## src/rtl/fetch_pkg.sv

```systemverilog
// fetch_pkg
// Shared definitions for the instruction fetch controller:
//   - controller state encoding (IDLE / RUN / HALT)
//   - fault codes reported on the Fault output
//   - the NOP word used to fill IF/ID bubbles
//   - a small word-alignment helper
package fetch_pkg;

    localparam logic [1:0] STATE_IDLE = 2'd0;
    localparam logic [1:0] STATE_RUN  = 2'd1;
    localparam logic [1:0] STATE_HALT = 2'd2;

    typedef enum logic [1:0] {
        IDLE = STATE_IDLE,
        RUN  = STATE_RUN,
        HALT = STATE_HALT
    } fetch_state_t;

    localparam logic [1:0] FAULT_NONE  = 2'b00;
    localparam logic [1:0] FAULT_RANGE = 2'b01;
    localparam logic [1:0] FAULT_ALIGN = 2'b10;

    localparam logic [31:0] NOP_WORD = 32'h0000_0000;

    // True when the two low address bits select a whole word.
    function automatic logic is_word_aligned(input logic [1:0] low_bits);
        return (low_bits == 2'b00);
    endfunction

endpackage

```

## src/rtl/if_id_register.sv

```systemverilog
// if_id_register
// IF/ID pipeline register holding the fetched instruction, its PC+4 and a
// valid flag.
//   clk         in   clock
//   srst        in   synchronous active-high reset (clears everything)
//   load        in   capture instr_in / pc_plus4_in, mark valid
//   bubble      in   insert a NOP: instruction cleared, valid cleared,
//                    pc_plus4 left as it was (wins over load)
//   instr_in    in   instruction word to capture
//   pc_plus4_in in   PC+4 of that instruction
//   instruction out  registered instruction
//   pc_plus4    out  registered PC+4
//   valid       out  register holds a real instruction
// With neither load nor bubble the register holds its contents.
module if_id_register
    import fetch_pkg::*;
(
    input  logic        clk,
    input  logic        srst,
    input  logic        load,
    input  logic        bubble,
    input  logic [31:0] instr_in,
    input  logic [31:0] pc_plus4_in,
    output logic [31:0] instruction,
    output logic [31:0] pc_plus4,
    output logic        valid
);

    logic [31:0] instruction_reg;
    logic [31:0] pc_plus4_reg;
    logic        valid_reg;

    always_ff @(posedge clk) begin
        if (srst) begin
            instruction_reg <= NOP_WORD;
            pc_plus4_reg    <= 32'h0000_0000;
            valid_reg       <= 1'b0;
        end else if (bubble) begin
            instruction_reg <= NOP_WORD;
            valid_reg       <= 1'b0;
        end else if (load) begin
            instruction_reg <= instr_in;
            pc_plus4_reg    <= pc_plus4_in;
            valid_reg       <= 1'b1;
        end
    end

    assign instruction = instruction_reg;
    assign pc_plus4    = pc_plus4_reg;
    assign valid       = valid_reg;

endmodule

```

## src/rtl/instruction_fetch_controller.sv

```systemverilog
// instruction_fetch_controller
// Owns the program counter, presents it to a combinational instruction
// memory and registers the returned word into the IF/ID register. Handles
// start, stall, branch redirect and fault halting.
// Parameters:
//   RESET_PC  PC loaded on reset (word aligned)
//   DEPTH     instruction memory size in words; fetches at >= DEPTH*4 fault
// Ports:
//   Clk              in   clock
//   Rst              in   synchronous active-high reset, highest priority
//   Start            in   leave IDLE and begin fetching
//   Stall            in   hold PC, IF/ID and FetchCount
//   BranchTaken      in   redirect fetch to BranchTarget (overrides Stall)
//   BranchTarget     in   redirect byte address
//   IMemAddress      out  byte address to instruction memory (= PC)
//   IMemInstruction  in   word returned for IMemAddress
//   Instruction      out  IF/ID instruction
//   PCPlus4          out  IF/ID PC+4
//   Valid            out  IF/ID holds a real instruction
//   Halted           out  controller is in HALT
//   Fault            out  00 none, 01 fetch out of range, 10 misaligned branch
//   FetchCount       out  instructions issued into IF/ID (wraps)
module instruction_fetch_controller
    import fetch_pkg::*;
#(
    parameter logic [31:0] RESET_PC = 32'h0000_0000,
    parameter int          DEPTH    = 128
) (
    input  logic        Clk,
    input  logic        Rst,
    input  logic        Start,
    input  logic        Stall,
    input  logic        BranchTaken,
    input  logic [31:0] BranchTarget,
    output logic [31:0] IMemAddress,
    input  logic [31:0] IMemInstruction,
    output logic [31:0] Instruction,
    output logic [31:0] PCPlus4,
    output logic        Valid,
    output logic        Halted,
    output logic [1:0]  Fault,
    output logic [31:0] FetchCount
);

    // First byte address past the end of the instruction memory.
    localparam logic [31:0] PC_LIMIT = 32'(DEPTH) << 2;

    fetch_state_t state_reg, state_next;
    logic [31:0]  pc_reg, pc_next;
    logic [1:0]   fault_reg, fault_next;
    logic [31:0]  fetch_count_reg, fetch_count_next;
    logic         ifid_load;
    logic         ifid_bubble;
    logic [31:0]  pc_plus4;

    assign pc_plus4 = pc_reg + 32'd4;

    always_ff @(posedge Clk) begin
        if (Rst) begin
            state_reg       <= IDLE;
            pc_reg          <= RESET_PC;
            fault_reg       <= FAULT_NONE;
            fetch_count_reg <= 32'h0000_0000;
        end else begin
            state_reg       <= state_next;
            pc_reg          <= pc_next;
            fault_reg       <= fault_next;
            fetch_count_reg <= fetch_count_next;
        end
    end

    always_comb begin
        state_next       = state_reg;
        pc_next          = pc_reg;
        fault_next       = fault_reg;
        fetch_count_next = fetch_count_reg;
        ifid_load        = 1'b0;
        ifid_bubble      = 1'b0;

        case (state_reg)
            IDLE: begin
                if (Start) begin
                    state_next = RUN;
                end
            end

            RUN: begin
                if (BranchTaken) begin
                    // A misaligned target is never loaded; PC keeps the value
                    // that issued the bad branch so it can be inspected.
                    ifid_bubble = 1'b1;
                    if (!is_word_aligned(BranchTarget[1:0])) begin
                        state_next = HALT;
                        fault_next = FAULT_ALIGN;
                    end else begin
                        pc_next = BranchTarget;
                    end
                end else if (Stall) begin
                    // Everything holds.
                end else if (pc_reg >= PC_LIMIT) begin
                    // Range is checked only for the PC being fetched, so a
                    // branch can still rescue an out-of-range PC.
                    state_next  = HALT;
                    fault_next  = FAULT_RANGE;
                    ifid_bubble = 1'b1;
                end else begin
                    ifid_load        = 1'b1;
                    pc_next          = pc_plus4;
                    fetch_count_next = fetch_count_reg + 32'd1;
                end
            end

            HALT: begin
                // Only Rst leaves HALT.
            end

            default: begin
                state_next = IDLE;
            end
        endcase
    end

    if_id_register u_if_id (
        .clk         (Clk),
        .srst        (Rst),
        .load        (ifid_load),
        .bubble      (ifid_bubble),
        .instr_in    (IMemInstruction),
        .pc_plus4_in (pc_plus4),
        .instruction (Instruction),
        .pc_plus4    (PCPlus4),
        .valid       (Valid)
    );

    assign IMemAddress = pc_reg;
    assign Halted      = (state_reg == HALT);
    assign Fault       = fault_reg;
    assign FetchCount  = fetch_count_reg;

endmodule

```

## config.mk

```make
export PLATFORM = ihp-sg13g2
export DESIGN_NAME = instruction_fetch_controller
export DESIGN_NICKNAME = d
export VERILOG_FILES = /design/src/rtl/fetch_pkg.sv /design/src/rtl/if_id_register.sv /design/src/rtl/instruction_fetch_controller.sv
export SDC_FILE = /design/constraint.sdc
export NUM_CORES = 1
export LEC_CHECK = 0
export BUFFER_PORTS_ARGS = -buffer_cell sg13g2_buf_2
export CORE_MARGIN = 20
export CORE_UTILIZATION = 36
export DETAILED_ROUTE_END_ITERATION = 10
export SYNTH_ARGS = -nofsm -noshare
export SYNTH_HDL_FRONTEND = slang
export SYNTH_SLANG_ARGS = --single-unit
```

## constraint.sdc

```tcl
create_clock -name Clk -period 2.75 [get_ports Clk]
set_clock_uncertainty 0.2 [all_clocks]
set_input_delay 0.4125 -clock Clk [delete_from_list [all_inputs] [get_ports Clk]]
set_output_delay 0.4125 -clock Clk [all_outputs]
set_load 0.05 [all_outputs]
```

==> flow_metrics.tcl, run 1 <==
set metrics [dict create \
    status "finished with violations" \
    violations "max-fanout violations" \
    core_um2 30710 \
    cts_buffers 49 \
    drtAntennaViolNets 0 \
    area_delta_synth_final_pct 41.51 \
    grt_usage_pct 7.548 \
    cts-root-buf "buf_8" \
    grt_antenna_before_repair 0 \
    overflow 0 \
    cp_slowest_cell "nor4_2" \
    initial_core_util_pct 36.79 \
    switching_share_pct 16.99 \
    antennaDiodeCount 0 \
    place_congestion 0.5963 \
    max_slew_margin_pct 85.15 \
    setup_viol 0 \
    startpoint_type "register" \
    power_frac_seq_pct 49.5 \
    drt-pass1-iter-count 4 \
    drive_gt1_share_pct 24.34 \
    critPathArrivalTime_ns 2.12 \
    internal-power_w 0.004500 \
    hp-class "input port to register" \
    yosys_warnings 1 \
    max_slew.worst_pin.slew_ns 0.3723 \
    syn_avg_cell_area_um2 17.60 \
    numClockSinks 133 \
    rows 46 \
    finalHoldViolCount 0 \
    dr.first_iter.drc_count 173 \
    cap_violations 0 \
    portBuffers 200 \
    ys_ff_latch 133 \
    grt_first_pass_wirelength_mm 40.98 \
    syn_area_um2 11300 \
    hpwl_mm 20.73 \
    fmax_mhz 481.9 \
    crit_family "simple AND/OR/NAND/NOR gates" \
    tap_cells 0 \
    critical_path_buf_inv_count 1 \
    cts_tree "done" \
    finalWorstSetupSlack_ns 0.6749 \
    slowest_delay_ns 0.37 \
    power.density_nw_per_um2 339.2 \
    drv_fanout 1 \
    cts_setup_buffers 0 \
    holdBufCountCts 24 \
    p_clk_share_pct 44.9 \
    total_power_w 0.005423 \
    postPlaceCellArea_um2 14070 \
    switchingPower_w 0.0009211 \
    vias 5499 \
    clk_pin_slew_worst_paths_ns 0.03 \
    clockBufferDepth 3 \
    design_area_um2 15990 \
    dieWidth_um 217.2 \
    fin_nets 1122 \
    htree_levels 5 \
    postCtsResizedCells 0 \
    synth_cells 642 \
    fin_crit_ns 2.075 \
    yosysUniqueCellTypes 31 \
    holdWs_ns 0.02247 \
    path_class "register to register" \
    synth_ff_type "dfrbpq_1" \
    ys_seq_area_share_pct 57.67 \
    p_leak_nw 1014 \
    worstPathCellList "nor4_1 -> nand4_1 -> buf_1 -> nor4_2 -> nor2b_1 -> mux2_1" \
    clk_latency_ns 0.37 \
    combPwrFrac_pct 5.5 \
    routed_via_density 5.207 \
    drc 0 \
    crit_path_max_fanout 8 \
    timing.final.max_slew_violations 0 \
    pre_cts_ws_ns 0.4397 \
    die_h_um 217.2 \
    cp-end-kind "register" \
    die_area_um2 47160 \
    min_period_over_period_pct 75.46 \
    ios 201 \
    wl_per_cell_um 25.17 \
    required_ns 2.79 \
    drt-total-wl_mm 26.58 \
    vdd_drop_max_mv 3.595 \
    grt_pass1_vias 5903 \
    grt_max_degree 17 \
    grt_setup_unrepaired "no" \
    tns_ns 0 \
]
power by group through the flow:
| stage | registers (W) | logic, W | clock network [W] |
|---|---|---|---|
| 2_1_floorplan | 0.00275 | 0.000130 | 0 |
| 3_3_place_gp | 0.00271 | 0.000274 | 0 |
| 3_5_place_dp | 0.00271 | 0.000275 | 0 |
| 4_1_cts | 0.00269 | 0.000297 | 0.00247 |
| 5_1_grt | 0.00269 | 0.000329 | 0.00257 |
| 6_report | 0.00269 | 0.000299 | 0.00244 |
area by class of cell:
cell class / count / area (um2)
inverter: 9 / 48.99
sequential: 133 / 6516
clock inverter: 5 / 27.22
timing repair buffer: 279 / 2607
clock buffer: 49 / 1504
tie: 133 / 965.3
fill: 1759 / 14730
multi-input combinational: 448 / 4320
logic make-up (layout without fill, tap and decap cells):
group,Yosys count,after routing,synth area share (%)
buf+inv,60,342,4.031
compound gates,86,86,7.367
flops,133,133,57.67
mux,21,21,3.373
other cells,1,133,0.06424
simple gates,324,324,25.31
xor+xnor,17,17,2.184
tightest hold or removal path: cells and delay by family:
family,cells,cell delay (ns)
buffers and inverters,1,0.06
AO/OA/AOI/OAI,1,0.05
AND/OR/NAND/NOR,1,0.03
per-stage QoR:
step / std cells / util [%]
after floorplan: 774 / -
after global placement: 978 / 45.79
after detailed placement: 978 / 45.79
after CTS: 1056 / 52.06
after global routing: 1056 / 52.06
final: 1056 / 52.06
cell usage after synthesis (2+ instances only):
cell type | instances | area [um2]
a21oi_1 | 60 | 544.3
nor3_1 | 14 | 127.0
nor4_2 | 6 | 130.6
nand2_1 | 103 | 747.5
nand3_1 | 22 | 199.6
inv_1 | 9 | 48.99
a221oi_1 | 3 | 43.55
mux2_1 | 21 | 381.0
and2_1 | 30 | 272.2
dfrbpq_1 | 133 | 6516
nand4_1 | 20 | 217.7
nor2b_1 | 23 | 208.7
or4_1 | 5 | 72.58
nand2b_1 | 5 | 45.36
nor2_1 | 66 | 479.0
o21ai_1 | 6 | 54.43
or2_1 | 3 | 27.22
nand3b_1 | 2 | 25.40
nor4_1 | 14 | 152.4
and3_1 | 4 | 50.80
buf_1 | 42 | 304.8
xnor2_1 | 16 | 232.2
and4_1 | 6 | 87.09
a21o_1 | 3 | 38.10
a22oi_1 | 14 | 151.9
buf_2 | 7 | 63.50
path summary, 6_finish.rpt:
path / depth (start not counted) / endpoint / from / slack (ns)
setup reg to reg: 6 / FetchCount[23] / IMemAddress[21] / 0.67
setup / recovery: 6 / FetchCount[23] / IMemAddress[21] / 0.67
hold reg to reg: 1 / u_if_id.pc_plus4[19] / u_if_id.pc_plus4[19] / 0.07
hold / removal: 3 / IMemAddress[27] / BranchTarget[27] / 0.02
metal layers:
layer	GRT usage (%)	vias up	wire, um
Metal1	-	2989	-
Metal2	17.98	2435	13770
Metal3	12.71	73	12560
Metal4	0.02795	2	243
Metal5	0	-	7
cell usage in the layout, fill, tap and decap left out, types with 14 or more instances in the layout:
cell | synthesis | layout
buf_2 | 7 | 201
dfrbpq_1 | 133 | 133
tiehi | 1 | 133
nand2_1 | 103 | 103
nor2_1 | 66 | 66
a21oi_1 | 60 | 60
buf_1 | 42 | 54
buf_8 | 1 | 33
and2_1 | 30 | 30
dlygate4sd3_1 | 0 | 24
nor2b_1 | 23 | 23
nand3_1 | 22 | 22
mux2_1 | 21 | 21
nand4_1 | 20 | 20
xnor2_1 | 16 | 16
buf_16 | 0 | 16
inv_1 | 9 | 14
nor4_1 | 14 | 14
nor3_1 | 14 | 14
a22oi_1 | 14 | 14
No activity file was read; power rests on OpenSTA's default activity.
==> run 2: changes to the inputs <==
==> constraint.sdc (replaced) <==
create_clock -name Clk -period 2 [get_ports Clk]
set_clock_uncertainty 0.2 [all_clocks]
set_input_delay 0.3 -clock Clk [delete_from_list [all_inputs] [get_ports Clk]]
set_output_delay 0.3 -clock Clk [all_outputs]
set_load 0.05 [all_outputs]
==> run 2 against run 1 <==
  * Worst setup slack worse by 0.53 ns
  * Critical endpoint is now FetchCount[17]
  * Utilization increased by 2.5 points
  * Power rose by 39%
  * First-iteration DRC count up 34%
  * Maximum frequency grew 12%
  * Via count rose by 3.8%
  * Flip-flop and latch count unchanged
  * The run still ends with max-fanout violations unresolved
  * Wire length grew 5.1%
  * Worst hold slack improved by 0.025 ns
  * Final cell count is 4.8% higher
  * Register-to-register slack lost 0.53 ns
  * Clock power rose by 38%
==> flow_metrics.tcl, run 2 (synthesized netlist as in run 1, its figures left out) <==
set metrics [dict create \
    grt_antenna_before_repair 0 \
    worstHoldStart "Rst" \
    area_delta_synth_final_pct 48.23 \
    die_area_um2 47160 \
    critPathArrivalTime_ns 1.90 \
    vdd_drop_max_mv 10.09 \
    layout_commonest_cell "buf_2" \
    min_period_over_period_pct 92.53 \
    drive_gt1_share_pct 24.12 \
    holdWs_ns 0.04711 \
    drt-total-wl_mm 27.95 \
    vias 5710 \
    timing.final.max_slew_violations 0 \
    whs_endpoint "FetchCount[22]" \
    fill_cells 1689 \
    drt-pass1-iter-count 4 \
    crit_family "simple AND/OR/NAND/NOR gates" \
    tap_cells 0 \
    worstPathCellList "nor4_2 -> nand4_1 -> buf_1 -> buf_1 -> nor3_2 -> and4_1 -> mux2_1" \
    status "finished with violations" \
    dr.first_iter.drc_count 232 \
    fin_nets 1173 \
    grt_use_metal4_pct 0.05591 \
    max_slew_margin_pct 84.75 \
    hp-class "input port to register" \
    drv_fanout 1 \
    path_class "register to register" \
    grt_pass1_vias 6045 \
    cap_violations 0 \
    required_ns 2.05 \
    setup_viol 0 \
    clockBufferDepth 3 \
    htree_levels 5 \
    use_metal2_pct 18.78 \
    wl_per_cell_um 25.25 \
    rrSetupSlack_ns 0.15 \
    antennaDiodeCount 0 \
    cts-root-buf "buf_8" \
    reg2reg_to "FetchCount[17]" \
    routed_via_density 5.158 \
    p_leak_nw 992.4 \
    whs_path_depth 3 \
    violations "max-fanout violations" \
    layout_common_cells "buf_2, dfrbpq_1, tiehi, nand2_1, nor2_1" \
    critical_path_buf_inv_count 2 \
    place_congestion 0.5985 \
    r2r_start "IMemAddress[12]" \
    slowest_delay_ns 0.23 \
    dieWidth_um 217.2 \
    overflow 0 \
    grt_usage_pct 7.899 \
    cp_slowest_cell "nor4_2" \
    metal3_usage_pct 13.32 \
    drc 0 \
    initial_core_util_pct 36.79 \
    power.density_nw_per_um2 449.0 \
    fin_crit_ns 1.851 \
    cp-end-kind "register" \
    fmax_mhz 540.4 \
    grt_setup_unrepaired "no" \
    grt_max_degree 17 \
    core_um2 30710 \
    cts_buffers 49 \
    rows 46 \
    clk_pin_slew_worst_paths_ns 0.02 \
    die_h_um 217.2 \
    ios 201 \
    cts_tree "done" \
    drtAntennaViolNets 0 \
    portBuffers 200 \
    tns_ns 0 \
    numClockSinks 133 \
    rr_worst_depth 7 \
    clk_latency_ns 0.37 \
    crit_path_max_fanout 7 \
    startpoint_type "register" \
    cp_common_cell "buf_1" \
    finalHoldViolCount 0 \
    max_slew.worst_pin.slew_ns 0.3825 \
    globalRoute.busiestLayer "Metal2" \
    grt_first_pass_wirelength_mm 42.80 \
    hpwl_mm 21.20 \
]
[run 2: how the worst max path moves through the flow]
stage,start,to,cells after the start
4_1_cts,IMemAddress[21],u_if_id.instruction[5],9
3_5_place_dp,BranchTaken,IMemAddress[10],9
3_3_place_gp,BranchTaken,IMemAddress[10],9
6_report,IMemAddress[12],FetchCount[17],7
2_1_floorplan,FetchCount[4],FetchCount[23],6
5_1_grt,IMemAddress[21],u_if_id.instruction[6],9
[run 2: power breakdown]
group | switching [W] | internal [W]
registers | 0.0000241 | 0.00367
logic | 0.000278 | 0.000195
clock network | 0.000980 | 0.00237
[run 2: layer usage]
metal / part of all wire (%) / wire length [um] / vias to the layer above
Metal1: - / - / 3080
Metal2: 52 / 14410 / 2565
Metal3: 47 / 13120 / 65
Metal4: 1.5 / 421 / 0
Metal5: 0 / 0 / -
[run 2: layout make-up]
| type | instances | area, um2 | area share (%) |
|---|---|---|---|
| repair buffers | 330 | 3366 | 20.10 |
| tie cells | 133 | 965.3 | 5.764 |
| inverters | 9 | 48.99 | 0.2925 |
| clock buffers | 49 | 1504 | 8.982 |
| multi-input cells | 448 | 4320 | 25.80 |
| flip-flops and latches | 133 | 6516 | 38.91 |
| clock inverters | 5 | 27.22 | 0.1625 |
[run 2: repair_timing]
| action | 4_1_cts | 5_1_grt |
|---|---|---|
| endpoints found under the hold margin | 62 | 0 |
| setup endpoints to repair | 0 | 9 |
| setup buffers | 0 | 0 |
| resized for setup | 0 | 1 |
| hold buffers | 62 | 0 |
[run 2: tightest hold or removal path, stage by stage]
cell and delay, ns:
buf_2 0.12, nor2b_1 0.05, mux2_1 0.11
[run 2: through the flow]
stage	cell area, um2	utilization, %	total power [W]	cells	worst slack (ns)
finish	16750	54.53	0.007520	1107	0.1495
detailed placement	14200	46.24	0.004113	991	-0.1116
floorplan	12260	-	0.003960	774	0.2556
global placement	14200	46.24	0.004112	991	-0.03429
global route	16750	54.53	0.007755	1107	0.01747
CTS	16750	54.52	0.007557	1107	0.09190
==> run 3: changes to the inputs <==
--- a/config.mk
+++ b/config.mk
@@ -8,7 +8,9 @@
 export BUFFER_PORTS_ARGS = -buffer_cell sg13g2_buf_2
 export CORE_MARGIN = 20
 export CORE_UTILIZATION = 36
+export CTS_CLUSTER_DIAMETER = 120
 export DETAILED_ROUTE_END_ITERATION = 10
+export MAX_ROUTING_LAYER = Metal4
 export SYNTH_ARGS = -nofsm -noshare
 export SYNTH_HDL_FRONTEND = slang
 export SYNTH_SLANG_ARGS = --single-unit
==> run 3 against run 2 <==
  * The flow still finishes with violations (max-fanout violations)
  * Final cell count unchanged
  * Clock power is essentially flat
  * Wire length is essentially flat
  * Critical path depth unchanged
  * Worst hold slack lost 0.00088 ns
  * Utilization unchanged
  * Cell area is the same
  * First-iteration DRC count shrank 12%
  * Register-to-register slack barely moved
  * Sequential share of layout area unchanged
==> flow_metrics.tcl, run 3 (synthesized netlist as in run 1, its figures left out) <==
set metrics [dict create \
    status "finished with violations" \
    violations "max-fanout violations" \
    clk_latency_ns 0.37 \
    final_cells 1107 \
    dp.cells 991 \
    cap_violations 0 \
    htree_levels 5 \
    cp-startpoint "IMemAddress[12]" \
    drv_fanout 1 \
    drt-pass1-iter-count 4 \
    numClockSinks 133 \
    timing.final.max_slew_violations 0 \
    rrSetupSlack_ns 0.14 \
    cts_setup_buffers 0 \
    area_delta_synth_final_pct 48.23 \
    worstSetupEndpoint "FetchCount[17]" \
    fill_cells 1689 \
    critPathArrivalTime_ns 1.91 \
    overflow 0 \
    min_period_over_period_pct 92.94 \
    dieWidth_um 217.2 \
    cp-end-kind "register" \
    place_congestion 0.7336 \
    cts_tree "done" \
    fin_nets 1173 \
    die_area_um2 47160 \
    hp-class "input port to register" \
    crit_path_max_fanout 7 \
    regArea_um2 6516 \
    max_slew_margin_pct 85.14 \
    drc 0 \
    slowest_delay_ns 0.23 \
    worstPathCellList "nor4_2 -> nand4_1 -> buf_1 -> buf_1 -> nor3_2 -> and4_1 -> mux2_1" \
    initial_core_util_pct 36.79 \
    utilization_pct 54.53 \
    path_class "register to register" \
    cts-root-buf "buf_8" \
    drt-total-wl_mm 27.96 \
    clockBufferDepth 3 \
    setup_viol 0 \
    fmax_mhz 538.0 \
    ios 201 \
    p_leak_nw 992.4 \
    grt_usage_pct 10.97 \
    multi_input_area_um2 4320 \
    fin_crit_ns 1.859 \
    power.density_nw_per_um2 449.2 \
    hpwl_mm 21.20 \
    rows 46 \
    finalHoldViolCount 0 \
    clk_pin_slew_worst_paths_ns 0.02 \
    r2r_start "IMemAddress[12]" \
    rr_worst_depth 7 \
    wl_per_cell_um 25.26 \
    vias 5740 \
    tap_cells 0 \
    dr.first_iter.drc_count 205 \
    grt_pass1_vias 6078 \
    grt_setup_unrepaired "no" \
    portBuffers 200 \
    design_area_um2 16750 \
    antennaDiodeCount 0 \
    core_um2 30710 \
    cts_buffers 49 \
    cp_common_cell "buf_1" \
    grt_first_pass_wirelength_mm 42.90 \
    cp_slowest_cell "nor4_2" \
    reg2reg_to "FetchCount[17]" \
    required_ns 2.05 \
    grt_antenna_before_repair 0 \
    postPlaceCellArea_um2 14200 \
    routed_via_density 5.185 \
    grt_max_degree 17 \
    drtAntennaViolNets 0 \
    vdd_drop_max_mv 10.09 \
    layout_common_cells "buf_2, dfrbpq_1, tiehi, nand2_1, nor2_1" \
    startpoint_type "register" \
    holdWs_ns 0.04623 \
    layout_commonest_cell "buf_2" \
    drive_gt1_share_pct 24.12 \
    die_h_um 217.2 \
    max_slew.worst_pin.slew_ns 0.3725 \
]
==> run 3: cell counts in the layout (fill, tap and decap cells not counted) <==
Identical to the previous run, type by type.
==> run 3: critical path: cells and delay by family (launching register included) <==
kind	cells	cell delay, ns
and+or+nand+nor	4	0.81
DFF	1	0.21
buffers and inverters	2	0.37
muxes	1	0.16
==> run 3: power by group <==
part / internal (W) / switching (W) / total [W]
combinational: 0.000195 / 0.000278 / 0.000473
sequential: 0.00367 / 0.0000242 / 0.00369
clock: 0.00237 / 0.000983 / 0.00336
total: 0.00624 / 0.00129 / 0.00752
==> run 3: worst min-delay path by stage <==
stage	startpoint	to	slack, ns	cells after the start
floorplan	state_reg[1]	state_reg[0]	0.06	1
global placement	u_if_id.pc_plus4[17]	u_if_id.pc_plus4[17]	0.06	1
detailed placement	u_if_id.pc_plus4[12]	u_if_id.pc_plus4[12]	0.06	1
CTS	BranchTarget[9]	IMemAddress[9]	0.03	4
global route	Rst	FetchCount[22]	0.03	3
finish	Rst	FetchCount[22]	0.05	3
==> run 3: repair_timing <==
action                     in CTS  in global routing
hold endpoints to repair       62                  0
resized for setup               0                  1
setup endpoints to repair       0                  9
hold buffers                   62                  0
==> run 3: metrics by stage <==
stage               setup WS (ns)  power, W  setup TNS, ns
CTS                       0.09190  0.007557              0
floorplan                  0.2556  0.003960              0
finish                     0.1413  0.007523              0
global route              0.01287  0.007758              0
detailed placement        -0.1116  0.004113        -0.7758
global placement         -0.03429  0.004112        -0.1384
==> run 3: layer usage <==
metal | routed length [um] | track usage, %
Metal2 | 14320 | 18.98
Metal3 | 13090 | 13.21
Metal4 | 551 | 0.05591
Metal5 | 0 | -
==> run 3: cell type report <==
| cell class | count | share of cell area, % |
|---|---|---|
| Multi-Input combinational cell | 448 | 25.80 |
| Clock inverter | 5 | 0.1625 |
| Tie cell | 133 | 5.764 |
| Sequential cell | 133 | 38.91 |
| Clock buffer | 49 | 8.982 |
| Timing Repair Buffer | 330 | 20.10 |
| Inverter | 9 | 0.2925 |
